`config.mk`:
```
export PLATFORM = ihp-sg13g2
export DESIGN_NAME = pad_scanner
export DESIGN_NICKNAME = d
export VERILOG_FILES = /design/src/rtl/pad_pkg.sv /design/src/rtl/pad_tick_gen.sv /design/src/rtl/pad_scanner.sv
export SDC_FILE = /design/constraint.sdc
export NUM_CORES = 1
export LEC_CHECK = 0
export BUFFER_PORTS_ARGS = -buffer_cell sg13g2_buf_2
export CORE_ASPECT_RATIO = 0.5
export CORE_UTILIZATION = 50
export CTS_BUF_LIST = sg13g2_buf_8 sg13g2_buf_16
export DETAILED_ROUTE_END_ITERATION = 7
export PLACE_DENSITY = 0.74
export SETUP_SLACK_MARGIN = 0.1
export SLEW_MARGIN = 20
export SYNTH_ARGS = -nofsm -noshare
export SYNTH_HDL_FRONTEND = slang
export SYNTH_SLANG_ARGS = --single-unit
```
`constraint.sdc`:
```
create_clock -name clk -period 3.4 [get_ports clk]
set_clock_uncertainty 0.15 [all_clocks]
set_input_delay 1.02 -clock clk [delete_from_list [all_inputs] [get_ports clk]]
set_output_delay 1.02 -clock clk [all_outputs]
set_load 0.005 [all_outputs]
```
`src/rtl/pad_pkg.sv`:
```
// pad_pkg: shared types and constants for the serial game-pad scanner.
//   pad_state_t   - scan FSM states
//   NES_* / SNES_* - bit index of each button inside one pad's slice of
//                    the buttons/pressed/released vectors
package pad_pkg;

    typedef enum logic [2:0] {
        ST_IDLE   = 3'd0,
        ST_LATCH  = 3'd1,
        ST_GAP    = 3'd2,
        ST_CLK_HI = 3'd3,
        ST_CLK_LO = 3'd4,
        ST_DONE   = 3'd5
    } pad_state_t;

    localparam int NES_A      = 0;
    localparam int NES_B      = 1;
    localparam int NES_SELECT = 2;
    localparam int NES_START  = 3;
    localparam int NES_UP     = 4;
    localparam int NES_DOWN   = 5;
    localparam int NES_LEFT   = 6;
    localparam int NES_RIGHT  = 7;

    localparam int SNES_B      = 0;
    localparam int SNES_Y      = 1;
    localparam int SNES_SELECT = 2;
    localparam int SNES_START  = 3;
    localparam int SNES_UP     = 4;
    localparam int SNES_DOWN   = 5;
    localparam int SNES_LEFT   = 6;
    localparam int SNES_RIGHT  = 7;
    localparam int SNES_A      = 8;
    localparam int SNES_X      = 9;
    localparam int SNES_L      = 10;
    localparam int SNES_R      = 11;

endpackage

```
`src/rtl/pad_tick_gen.sv`:
```
// pad_tick_gen: protocol half-period timer.
//   clk, reset_n - system clock, async active-low reset
//   clear        - force the count back to 0 (held while the scanner is idle)
//   enable       - advance the count
//   tick         - one-cycle pulse on count CLK_DIV-1, i.e. the last cycle
//                  of every half-period
module pad_tick_gen
    import pad_pkg::*;
#(
    parameter int CLK_DIV = 300
) (
    input  logic clk,
    input  logic reset_n,
    input  logic clear,
    input  logic enable,
    output logic tick
);

    localparam int CW = (CLK_DIV > 1) ? $clog2(CLK_DIV) : 1;
    localparam logic [CW-1:0] LAST = CW'(CLK_DIV - 1);

    logic [CW-1:0] r_count;

    always_ff @(posedge clk or negedge reset_n) begin
        if (!reset_n) begin
            r_count <= '0;
        end else if (clear) begin
            r_count <= '0;
        end else if (enable) begin
            r_count <= (r_count == LAST) ? '0 : r_count + CW'(1);
        end
    end

    assign tick = enable && !clear && (r_count == LAST);

endmodule

```
`src/rtl/pad_scanner.sv`:
```
// pad_scanner: reads up to four 4021-style serial pads over one shared
// latch/clock pair and publishes held buttons plus edge strobes.
//   clk, reset_n - system clock, async active-low reset
//   start        - scan request, honoured only when idle
//   pad_data     - serial data per pad (low = pressed)
//   pad_latch    - shared latch, active-high
//   pad_clk      - shared shift clock, idle low
//   buttons      - held state, bit p*NUM_BITS+k = pad p button k (1 = pressed)
//   pressed      - buttons that went 0->1 in this scan (with valid)
//   released     - buttons that went 1->0 in this scan (with valid)
//   valid        - one-cycle strobe when a scan commits
//   busy         - high from LATCH entry through DONE
module pad_scanner
    import pad_pkg::*;
#(
    parameter int NUM_PADS    = 2,
    parameter int NUM_BITS    = 8,
    parameter int CLK_DIV     = 300,
    parameter int POLL_PERIOD = 0
) (
    input  logic                         clk,
    input  logic                         reset_n,
    input  logic                         start,
    input  logic [NUM_PADS-1:0]          pad_data,
    output logic                         pad_latch,
    output logic                         pad_clk,
    output logic [NUM_PADS*NUM_BITS-1:0] buttons,
    output logic [NUM_PADS*NUM_BITS-1:0] pressed,
    output logic [NUM_PADS*NUM_BITS-1:0] released,
    output logic                         valid,
    output logic                         busy
);

    localparam int BW = (NUM_BITS > 1) ? $clog2(NUM_BITS) : 1;
    localparam int TW = NUM_PADS * NUM_BITS;
    localparam logic [BW-1:0] LAST_BIT = BW'(NUM_BITS - 1);

    pad_state_t    r_state;
    logic          r_half;
    logic [BW-1:0] r_bit;
    logic [TW-1:0] r_shift;
    logic          r_latch;
    logic          r_pclk;
    logic          r_busy;
    logic          r_valid;
    logic [TW-1:0] r_buttons;
    logic [TW-1:0] r_pressed;
    logic [TW-1:0] r_released;

    logic          w_tick;
    logic          w_poll_hit;
    logic          w_trigger;
    logic [TW-1:0] w_sample;

    // Counter held at zero while idle so LATCH always starts a fresh half-period.
    pad_tick_gen #(.CLK_DIV(CLK_DIV)) u_tick (
        .clk     (clk),
        .reset_n (reset_n),
        .clear   (r_state == ST_IDLE),
        .enable  (r_state != ST_IDLE),
        .tick    (w_tick)
    );

    generate
        if (POLL_PERIOD != 0) begin : g_poll
            localparam int PW = (POLL_PERIOD > 1) ? $clog2(POLL_PERIOD) : 1;
            localparam logic [PW-1:0] POLL_LAST = PW'(POLL_PERIOD - 1);
            logic [PW-1:0] r_poll;

            // Free-running, independent of scan activity.
            always_ff @(posedge clk or negedge reset_n) begin
                if (!reset_n) begin
                    r_poll <= '0;
                end else begin
                    r_poll <= (r_poll == POLL_LAST) ? '0 : r_poll + PW'(1);
                end
            end

            assign w_poll_hit = (r_poll == POLL_LAST);
        end else begin : g_no_poll
            assign w_poll_hit = 1'b0;
        end
    endgenerate

    assign w_trigger = start | w_poll_hit;

    // The last bit is sampled on the same edge that commits the scan, so the
    // committed vector splices the live pad lines into the top bit position.
    always_comb begin
        w_sample = r_shift;
        for (int p = 0; p < NUM_PADS; p++) begin
            w_sample[p*NUM_BITS + NUM_BITS - 1] = ~pad_data[p];
        end
    end

    always_ff @(posedge clk or negedge reset_n) begin
        if (!reset_n) begin
            r_state    <= ST_IDLE;
            r_half     <= 1'b0;
            r_bit      <= '0;
            r_shift    <= '0;
            r_latch    <= 1'b0;
            r_pclk     <= 1'b0;
            r_busy     <= 1'b0;
            r_valid    <= 1'b0;
            r_buttons  <= '0;
            r_pressed  <= '0;
            r_released <= '0;
        end else begin
            r_valid    <= 1'b0;
            r_pressed  <= '0;
            r_released <= '0;
            case (r_state)
                ST_IDLE: begin
                    if (w_trigger) begin
                        r_state <= ST_LATCH;
                        r_latch <= 1'b1;
                        r_busy  <= 1'b1;
                        r_half  <= 1'b0;
                    end
                end
                ST_LATCH: begin
                    // Latch spans two half-periods.
                    if (w_tick) begin
                        if (r_half) begin
                            r_state <= ST_GAP;
                            r_latch <= 1'b0;
                        end else begin
                            r_half <= 1'b1;
                        end
                    end
                end
                ST_GAP: begin
                    if (w_tick) begin
                        for (int p = 0; p < NUM_PADS; p++) begin
                            r_shift[p*NUM_BITS] <= ~pad_data[p];
                        end
                        r_bit   <= BW'(1);
                        r_pclk  <= 1'b1;
                        r_state <= ST_CLK_HI;
                    end
                end
                ST_CLK_HI: begin
                    if (w_tick) begin
                        r_pclk  <= 1'b0;
                        r_state <= ST_CLK_LO;
                    end
                end
                ST_CLK_LO: begin
                    if (w_tick) begin
                        if (r_bit == LAST_BIT) begin
                            r_shift    <= w_sample;
                            r_buttons  <= w_sample;
                            r_pressed  <= w_sample & ~r_buttons;
                            r_released <= ~w_sample & r_buttons;
                            r_valid    <= 1'b1;
                            r_state    <= ST_DONE;
                        end else begin
                            for (int p = 0; p < NUM_PADS; p++) begin
                                for (int k = 1; k < NUM_BITS; k++) begin
                                    if (BW'(k) == r_bit) begin
                                        r_shift[p*NUM_BITS + k] <= ~pad_data[p];
                                    end
                                end
                            end
                            r_bit   <= r_bit + BW'(1);
                            r_pclk  <= 1'b1;
                            r_state <= ST_CLK_HI;
                        end
                    end
                end
                ST_DONE: begin
                    r_busy  <= 1'b0;
                    r_state <= ST_IDLE;
                end
                default: begin
                    r_state <= ST_IDLE;
                    r_latch <= 1'b0;
                    r_pclk  <= 1'b0;
                    r_busy  <= 1'b0;
                end
            endcase
        end
    end

    assign pad_latch = r_latch;
    assign pad_clk   = r_pclk;
    assign buttons   = r_buttons;
    assign pressed   = r_pressed;
    assign released  = r_released;
    assign valid     = r_valid;
    assign busy      = r_busy;

endmodule

```
[Word-level counts from Yosys, hierarchy flattened]
Index checks and enable logic that the tools add are counted.
Widths: inputs -> output; s select.
Storage, ports and cells
  bits in registers: 82
  output and inout port bits: 52
Operators by class
  reductions and logical operators: 25
  muxes and demuxes: 40
  add/subtract/negate cells: 2
  bitwise operators: 11
  equality and inequality tests: 20
Operators by type and width (number)
  $mux 16: 6
  $and 16x16->16: 2
  $not 16->16: 2
  $reduce_and 4->1: 8
  $mux 3: 10
  $mux 9: 3
  $pmux 3 s5: 1
  $mux 1: 13
  $add 9x1->9 const B: 1
  $eq 3x3->1 const A: 3
  $eq 3x3->1 const B: 3
  $eq 9x9->1 const B: 1
  $reduce_and 3->1: 3
  $ne 2x1->1 const B: 4
  $pmux 1 s2: 4
  $reduce_or 4->1: 2
  $not 1->1: 7
  $eq 2x3->1 const A: 2
  $eq 3x2->1 const B: 2
  $ne 2x2->1 const B: 3
  $pmux 3 s2: 1
  $reduce_and 6->1: 1
  $reduce_bool 2->1: 3
  $reduce_and 5->1: 1
  other kinds (11): 12

[Depth between registers and ports, before layout]
Gate-level depths: netlist (run 1).
  depth in word-level cells: 6
  mapped depth: 6

[Modules after synthesis]
From an unflattened synthesis (run 1), not the netlist that was laid out.
Second synthesis, totals
  cell total of the unflattened synthesis: 290
  area, all modules: 6259.6 µm²
By module, submodules not included
  pad_scanner: area each 5388.7 µm², cells each 238, times used 1, seq. area each 3576.2 µm²
  pad_tick_gen: area each 870.9 µm², cells each 52, times used 1, seq. area each 440.9 µm²

[Least setup slack after synthesis (run 1)]
No wires, ideal clock.
  kind: input -> register
  from: in start
  to: reg r_state[0]
  path buffers: 0
  arrival: 1286 ps
  stages on the path: 3
  slack: 1830 ps
  required time: 3116 ps
  setup time: 134 ps
  cell sequence: nor2b_1 -> o21ai_1 -> nand4_1
On the way
  longest elaborated chain between the ends: 2
Ends and longest elaborated chain
  from (decl): line pad_scanner.sv:23  | input logic start,
  $ne 2x2->1 (no line)
  $reduce_and 6->1 (no line)
  to (signal assigned): line pad_scanner.sv:98  | r_state <= ST_IDLE;
  to (signal assigned): line pad_scanner.sv:116  | r_state <= ST_LATCH;
  to (signal assigned): line pad_scanner.sv:126  | r_state <= ST_GAP;
  to (decl): line pad_scanner.sv:38  | pad_state_t r_state;
Every way passes these cells.
A chain may end at the register's enable or synchronous reset.

[Worst setup path after layout (run 1)]
  from: reg u_tick.r_count[0]
  to: reg r_buttons[2], in the netlist buttons[2]
On the way
  longest elaborated chain between the ends: 3
Ends and longest elaborated chain
  from (decl): line pad_tick_gen.sv:22  | logic [CW-1:0] r_count;
  from (signal assigned): line pad_tick_gen.sv:30  | r_count <= (r_count == LAST) ? '0 : r_count + CW'(1);
  $eq 9x9->1: line pad_tick_gen.sv:34  | assign tick = enable && !clear && (r_count == LAST);
  $logic_and 1x1->1: line pad_tick_gen.sv:34
  $reduce_and 3->1 (no line)
  to (signal assigned): line pad_scanner.sv:153  | r_buttons <= w_sample;
  to (decl): line pad_scanner.sv:46  | logic [TW-1:0] r_buttons;
Every way passes these cells.

==> qor.yml, run 1 <==
sta:
  finalSetupViolCount: 0
  fmax_mhz: 509.5
  drv_fanout: 1
  hold_violations: 0
  drv_slew: 0
  tns_ns: 0
  worst_slack_ns: 1.437
  slew_headroom_pct: 85.63
  whs_ns: 0.1369
  worst_slew_pin_slew_ns: 0.3603
  period_minus_slack_ns: 1.963
  rsz0062_at_grt: "false"
  post-route-period-util_pct: 57.73
die:
  die-area_um2: 22260
  die_w_um: 194.2
  fp-row-count: 20
  initial_core_util_pct: 52.76
  ios: 57
  die_h_um: 114.6
  core_um2: 12010
  taps: 0
worst_setup_path:
  arrival_ns: 1.99
  cp.depth: 7
  cp_cell_sequence: "and3_2 > nand4_1 > or2_2 > inv_4 > buf_1 > buf_1 > mux2_1"
  reg2reg_to: "buttons[2]"
  ff2ff_setup_slack_ns: 1.44
  worstSetupEndpointType: "register"
  critPathLaunchType: "register"
  r2r_cells: 7
  cp_slowest_stage_delay_ns: 0.32
  cp_common_cell: "buf_1"
  cp_num_buf_inv: 3
  r2r-start: "u_tick.r_count[0]"
  crit_slowest_cell: "nand4_1"
  critPathKind: "register to register"
  required_ns: 3.42
  cp_max_fo: 8
  critPathTopFamily: "simple AND/OR/NAND/NOR gates"
logic_synthesis:
  synth-seq-area-share_pct: 63.38
  ys_types: 34
  ys_ff_latch: 82
  syn_area_um2: 6338
  synthCells: 273
  ys.flop_type: "dfrbpq_1"
  synth_warnings: 1
  syn-num-nets: 278
  synth_area_per_cell_um2: 23.22
routing:
  drt_wl_total_um: 10050
  route.detailed.drc: 0
  via_count: 2282
  ant_nets: 0
  wire_per_inst_um: 26.72
  viasPerCell: 6.069
  drtIter0Drc: 160
  firstDrtPassIters: 4
layout:
  design_area_um2: 7709
  syn_to_final_growth_pct: 21.64
  drive_gt1_share_pct: 25.80
  final_common_cell: "dfrbpq_1"
  diodes: 0
  nets: 369
  final_cell_mix: "dfrbpq_1, buf_2, inv_1"
global_route:
  grt_usage_pct: 6.360
  antenna_found_initial: 0
  grt_overflow: 0
  grt_max_degree: 17
  grt_pass1_vias: 2419
  grt_pass1_wl_um: 16080
clocking:
  path_clk_slew_ns: 0.03
  cts_max_path_buffers: 2
  cts_resized: 0
  hold_buffers: 0
  postCtsSetupBuffers: 0
  h-tree-depth: 4
  cts_buffers: 17
  clock-sinks: 82
  clock_latency_ns: 0.29
  tritoncts: "done"
  cts-root-buf: "buf_8"
place:
  io_buffers: 56
  hpwl_um: 7532
  gp_congestion: 0.4427
  dpl_cell_area_um2: 6884
  pre_cts_slack_ns: 1.304
pwr:
  peakVddDrop_uv: 3333
  p_leak_nw: 330.3
  power_mw: 2.341
  p_per_area_nw_per_um2: 303.7
min_path:
  holdPathEnd: "pressed[15]"
  min_path_type: "register to register"
  holdPathStages: 1
  hold_start: "buttons[15]"
run:
  cap_violations: 0
outcome:
  violations: "max-fanout violations"
  status: "finished with violations"
cells by family after synthesis:
| logic type | Yosys count | share of synthesized area [%] |
|---|---|---|
| simple gates | 104 | 19.10 |
| buf+inv | 31 | 4.237 |
| xor+xnor | 6 | 1.374 |
| mux | 31 | 8.875 |
| flops | 82 | 63.38 |
| compound gates | 19 | 3.033 |
through the flow:
stage,cells,utilization [%]
after floorplan,273,-
after global placement,345,57.31
after detailed placement,345,57.31
after CTS,376,64.18
after global routing,376,64.18
final,376,64.18
sequential cells by signal, indices dropped and copies added, names as in the netlist, 3 cells and up:
register / flops
buttons: 16
r_bit: 3
r_state: 3
u_tick.r_count: 9
r_shift: 14
pressed: 16
released: 16
worst max path at each step:
| stage | start | end | slack, ns |
|---|---|---|---|
| floorplan | start | r_state[0] | 1.83 |
| global placement | reset_n | valid | 1.34 |
| detailed placement | reset_n | pressed[7] | 1.30 |
| CTS | u_tick.r_count[0] | buttons[2] | 1.40 |
| global route | u_tick.r_count[0] | buttons[2] | 1.27 |
| finish | u_tick.r_count[0] | buttons[2] | 1.44 |
synth_stat cells, drive strengths merged (6+ instances only):
| master | number | share of area (%) |
|---|---|---|
| a21oi | 7 | 1.0 |
| and3 | 19 | 3.8 |
| buf | 9 | 2.3 |
| dfrbpq | 82 | 63 |
| inv | 22 | 2.0 |
| mux2 | 31 | 8.9 |
| nand2 | 9 | 1.1 |
| nand4 | 6 | 1.0 |
| nor2 | 12 | 1.4 |
| nor2b | 6 | 0.97 |
| nor3 | 21 | 4.3 |
| nor4 | 7 | 2.2 |
| o21ai | 7 | 1.0 |
layout make-up:
| cell class | instances | area [um2] |
|---|---|---|
| fillers | 530 | 4302 |
| multi-input cells | 160 | 2052 |
| inverters | 22 | 125.2 |
| clock buffers | 17 | 749.3 |
| repair buffers | 81 | 689.5 |
| flip-flops and latches | 82 | 4017 |
| clock inverters | 14 | 76.20 |
routing by layer:
layer	wire length, um	vias to the layer above	track usage, %
Metal1	-	1226	-
Metal2	5510	1012	16.34
Metal3	4336	44	9.831
Metal4	197	0	0.08349
Metal5	0	-	0
power by group:
part           switching (mW)  total, mW  internal, mW
combinational          0.0155     0.0210       0.00550
sequential            0.00161       1.30          1.29
clock                   0.309       1.02         0.715
total                   0.326       2.34          2.02
Note: power is estimated with default switching activity, not from simulation.
==> run 2: changes to the inputs <==
Settings changed: ABC_AREA from default to 1, PLACE_DENSITY 0.74 to 0.77.
Clock period 3.4 ns to 1.8 ns, I/O delays scaled along.
==> run 2 against run 1 <==
Effect of this change:
- the flow still finishes with violations (max-fanout violations)
- non-clock buffer count up 3
- cell count up 16%
- clock power up 90%
- count of clock-buffer cells in the layout unchanged
- critical path type unchanged
- largest cell class unchanged
- largest power group unchanged
==> qor.yml, run 2 <==
routing:
  route.detailed.drc: 0
  firstDrtPassIters: 4
  viasPerCell: 5.769
  maxUsedRoutingLayer: "Metal4"
  dr_wl_metal3_um: 4444
  drt_wl_total_um: 10570
  drt-metal2-wl_um: 5938
  ant_nets: 0
  wire_per_inst_um: 24.19
  drtIter0Drc: 161
  wl_metal4_um: 189
  via_count: 2521
worst_setup_path:
  cp_max_fo: 8
  critPathKind: "register to register"
  required_ns: 1.83
  arrival_ns: 1.51
  worstSetupEndpointType: "register"
  critPathLaunchType: "register"
layout:
  diodes: 0
  syn_to_final_growth_pct: 22.00
  multi_input_area_um2: 1805
  ff_latch_area_um2: 4017
  final_core_util_pct: 63.99
  final_common_cell: "dfrbpq_1"
  drive_gt1_share_pct: 26.09
  fin_cells: 437
  nFillCells: 560
  final_cell_mix: "dfrbpq_1, buf_2, nand2_1"
  nets: 430
logic_synthesis:
  synth_warnings: 1
  yosys.area.top_type: "dfrbpq_1"
  ys_types: 23
  ys.flop_type: "dfrbpq_1"
  yosys.area.top_type_share_pct: 64.34
  syn-num-nets: 336
  synth_area_per_cell_um2: 18.86
  netlist_top_cells_area: "dfrbpq_1, nand2_1, nor2_1"
  ys_ff_latch: 82
  synth-seq-area-share_pct: 64.34
  ys_top_cells_by_count: "dfrbpq_1, nand2_1, inv_1"
  synth.most_common_cell: "dfrbpq_1"
  synthCells: 331
  syn_area_um2: 6243
outcome:
  status: "finished with violations"
  violations: "max-fanout violations"
sta:
  period_minus_slack_ns: 1.478
  drv_slew: 0
  tns_ns: 0
  hold_violations: 0
  post-route-period-util_pct: 82.10
  finalSetupViolCount: 0
  slew_headroom_pct: 89.01
  rsz0062_at_grt: "false"
  worst_slew_pin_slew_ns: 0.2757
  fmax_mhz: 676.7
  drv_fanout: 1
clocking:
  cts_buffers: 17
  cts-root-buf: "buf_8"
  tritoncts: "done"
  h-tree-depth: 4
  cts_max_path_buffers: 2
  cts_resized: 0
  clock-sinks: 82
  path_clk_slew_ns: 0.03
  clock_latency_ns: 0.30
die:
  die_w_um: 193.0
  ios: 57
  taps: 0
  die-area_um2: 22010
  die_h_um: 114.0
  initial_core_util_pct: 52.45
  core_um2: 11900
  fp-row-count: 20
pwr:
  power_mw: 4.985
  p_per_area_nw_per_um2: 654.5
  peakVddDrop_uv: 6682
  p_leak_nw: 327.6
global_route:
  grt_usage_pct: 6.862
  grt_pass1_wl_um: 16920
  grt_pass1_vias: 2612
  antenna_found_initial: 0
  grt_overflow: 0
  grt_max_degree: 17
place:
  gp_congestion: 0.4736
  io_buffers: 56
  hpwl_um: 7921
  placed_cells: 405
run:
  cap_violations: 0
min_path:
  min_path_type: "register to register"
run 2: cell types whose count changed after synthesis, moves of 16 or more:
cell / before / now
mux2_1: 31 / 1
nand2_1: 8 / 58
and3_1: 18 / 2
nor2_1: 12 / 35
inv_1: 21 / 37
o21ai_1: 7 / 23
run 2: final cells by class:
cell class	instances	share of cell area, %
multi-input combinational	199	23.70
clock inverter	14	1.000
clock buffer	17	9.838
timing repair buffer	84	9.647
sequential	82	52.74
inverter	41	3.073
run 2: final timing paths:
path | slack, ns | cells past startpoint | endpoint | start
max | 0.32 | 9 | r_shift[14] | u_tick.r_count[3]
min | 0.11 | 1 | pressed[12] | buttons[12]
max reg2reg | 0.32 | 9 | r_shift[14] | u_tick.r_count[3]
min reg2reg | 0.11 | 1 | pressed[12] | buttons[12]
max in group asynchronous | 0.70 | 3 | released[1] | reset_n
min in group asynchronous | 0.36 | 1 | r_shift[0] | reset_n
run 2: what timing repair did:
action	in CTS	in global routing
setup buffers	0	1
endpoints found under the setup margin	0	1
hold buffers	0	0
run 2: cells by family (layout without fill, tap and decap cells):
kind of cell | count (synthesis) | count (layout) | synth area share (%)
AOI/OAI and AO/OA | 28 | 28 | 4.097
muxes | 1 | 1 | 0.2906
DFF | 82 | 82 | 64.34
buffers and inverters | 50 | 156 | 6.742
and+or+nand+nor | 170 | 170 | 24.53
run 2: where the power goes:
part / internal (mW) / switching (mW)
logic: 0.141 / 0.291
registers: 2.56 / 0.0539
clock network: 1.35 / 0.587
total: 4.05 / 0.932
run 2: per-stage QoR:
stage          instance area (um2)  setup WS, ns  hold slack, ns
6_report                      7617        0.3222          0.1059
5_1_grt                       7617        0.1286          0.1195
4_1_cts                       7610        0.2669          0.1067
3_5_place_dp                  6784        0.3195          0.1021
3_3_place_gp                  6784        0.3858          0.1021
2_1_floorplan                 6243        0.6237         0.09843
run 2: worst max-delay path, cell delays in order, from the launching register on:
cell	delay, ns
dfrbpq_1	0.21
nand2_1	0.08
nor2_2	0.05
nand3_1	0.11
buf_1	0.17
nor2_2	0.13
buf_1	0.20
nand3_1	0.15
nand2_1	0.07
nand2_1	0.05
run 2: routing by layer:
layer / vias up / track usage [%]
Metal1: 1329 / -
Metal4: 0 / 0
Metal5: - / 0
Metal2: 1142 / 17.87
Metal3: 50 / 10.51
==> run 3: changes to the inputs <==
Clock period 1.8 ns to 1.2 ns, I/O delays scaled along.
==> run 3 against run 2 <==
Effect of this change:
- the flow finishes with violations (max-fanout violations, negative setup slack)
- largest power group unchanged
- fmax is essentially flat
- critical path type unchanged
- first-iteration DRC count grew 43%
- sequential share of layout area down 8.5 points
- sequential power rose by 51%
- global-route usage up 1.8 points
- core utilization up 13 points
- die area unchanged
- total power increased by 59%
==> qor.yml, run 3 (synthesized netlist as in run 2, its figures left out) <==
outcome:
  status: "finished with violations"
  violations: "max-fanout violations, negative setup slack"
global_route:
  grt_usage_pct: 8.670
  antenna_found_initial: 0
  grt_pass1_vias: 3016
  grt_max_degree: 17
  grt_overflow: 0
  grt_pass1_wl_um: 21020
worst_setup_path:
  r2r_cells: 10
  critPathTopFamily: "simple AND/OR/NAND/NOR gates"
  critPathKind: "register to register"
  critPathLaunchType: "register"
  worstSetupEndpointType: "register"
  crit_slowest_cell: "dfrbpq_2"
  cp.depth: 10
  required_ns: 1.20
  arrival_ns: 1.48
  cp_slowest_stage_delay_ns: 0.19
  cp_cell_sequence: "nand2_2 > nor2_2 > nand3_1 > buf_1 > buf_1 > nor2_2 > buf_8 > buf_1 > nor2_1 > a21oi_1"
  cp_common_cell: "buf_1"
  cp_max_fo: 6
  cp_num_buf_inv: 4
layout:
  syn_to_final_growth_pct: 46.82
  final_cell_mix: "buf_2, buf_1, dfrbpq_1"
  final_common_cell: "buf_2"
  multi_input_area_um2: 2048
  drive_gt1_share_pct: 45.45
  fin_cells: 517
  nFillCells: 387
  diodes: 0
  ff_latch_area_um2: 4057
  nets: 510
sta:
  slew_headroom_pct: 86.41
  hold_violations: 0
  worst_slack_ns: -0.2787
  drv_slew: 0
  drv_fanout: 1
  worst_slew_pin_slew_ns: 0.3408
  post-route-period-util_pct: 123.2
  period_minus_slack_ns: 1.479
  rsz0062_at_grt: "true"
  whs_ns: 0.09409
  fmax_mhz: 676.3
  finalSetupViolCount: 75
routing:
  drtIter0Drc: 231
  drt_wl_total_um: 17130
  dr_wl_metal3_um: 6078
  wire_per_inst_um: 33.13
  drt-metal2-wl_um: 9055
  ant_nets: 0
  firstDrtPassIters: 4
  route.detailed.drc: 0
  via_count: 3417
  viasPerCell: 6.609
  wl_metal4_um: 1944
place:
  gp_congestion: 0.4624
  placed_cells: 431
  io_buffers: 56
  hpwl_um: 8113
clocking:
  clock_latency_ns: 0.29
  tritoncts: "done"
  h-tree-depth: 4
  cts-root-buf: "buf_8"
  path_clk_slew_ns: 0.03
  clock-sinks: 82
  hold_buffers: 0
  cts_buffers: 17
  cts_max_path_buffers: 2
die:
  die_w_um: 193.0
  initial_core_util_pct: 52.45
  die-area_um2: 22010
  die_h_um: 114.0
  core_um2: 11900
  fp-row-count: 20
  taps: 0
  ios: 57
pwr:
  p_leak_nw: 279.6
  peakVddDrop_uv: 6866
  p_per_area_nw_per_um2: 865.4
min_path:
  min_path_type: "input pin to register"
  holdPathStages: 2
run:
  cap_violations: 0
## run 3: cell count changes in the layout (fill, tap and decap cells not counted), moves of 7 or more
cell      delta
buf_1       +42
buf_16       +7
buf_2        +8
buf_8       +21
dfrbpq_1    -22
dfrbpq_2    +22
nand2_1     -27
nand2_2     +27
nor2_1      -17
nor2_2      +17
nor3_1      -10
nor3_2      +10
## run 3: metal layers
layer	vias to the layer above	part of all wire (%)	track usage [%]
Metal1	1498	-	-
Metal2	1654	53	24.26
Metal3	260	35	11.09
Metal4	5	11	1.227
Metal5	-	0.29	0
## run 3: through the flow
step           TNS [ns]  total power, mW  cell area [um2]  setup WS, ns  utilization [%]
3_3_place_gp          0            4.629             7112      0.003281            59.76
4_1_cts         -0.5119            7.677             8539      -0.04393            71.74
5_1_grt          -14.93            8.136             9166       -0.3151            77.01
2_1_floorplan         0            4.355             6243        0.1102                -
3_5_place_dp    -0.3701            4.655             7112       -0.1008            59.76
6_report         -10.10            7.932             9166       -0.2787            77.01
## run 3: worst reg2reg max path, stage by stage, from the launching register on
cell and delay [ns]:
dfrbpq_2 0.19, nand2_2 0.06, nor2_2 0.07, nand3_1 0.12, buf_1 0.09, buf_1 0.08, nor2_2 0.11, buf_8 0.15
buf_1 0.13, nor2_1 0.09, a21oi_1 0.11
## run 3: final timing paths
kind                                   start                 to  slack, ns
hold reg to reg                   buttons[4]         pressed[4]       0.11
setup reg to reg           u_tick.r_count[3]         buttons[7]      -0.28
setup / recovery           u_tick.r_count[3]         buttons[7]      -0.28
min in group asynchronous            reset_n  u_tick.r_count[2]       0.21
max in group asynchronous            reset_n       released[12]       0.43
hold / removal                   pad_data[0]         pressed[7]       0.09
## run 3: timing repair
item | CTS | global route
pin swaps | 15 | 19
endpoints found under the hold margin | 0 | 0
endpoints found under the setup margin | 83 | 109
setup buffers | 19 | 36
resized for setup | 70 | 65
cloned | 0 | 0
## run 3: area by class of cell
cell class	instances	share of cell area, %
Sequential cell	82	44.26
Inverter	41	3.068
Clock inverter	14	0.8314
Timing Repair Buffer	164	21.32
Clock buffer	17	8.175
Multi-Input combinational cell	199	22.35
## run 3: power by group
part	switching [mW]	total [mW]	internal (mW)
clock network	0.966	3.00	2.03
logic	0.622	1.01	0.389
registers	0.0707	3.93	3.86
total	1.66	7.93	6.27
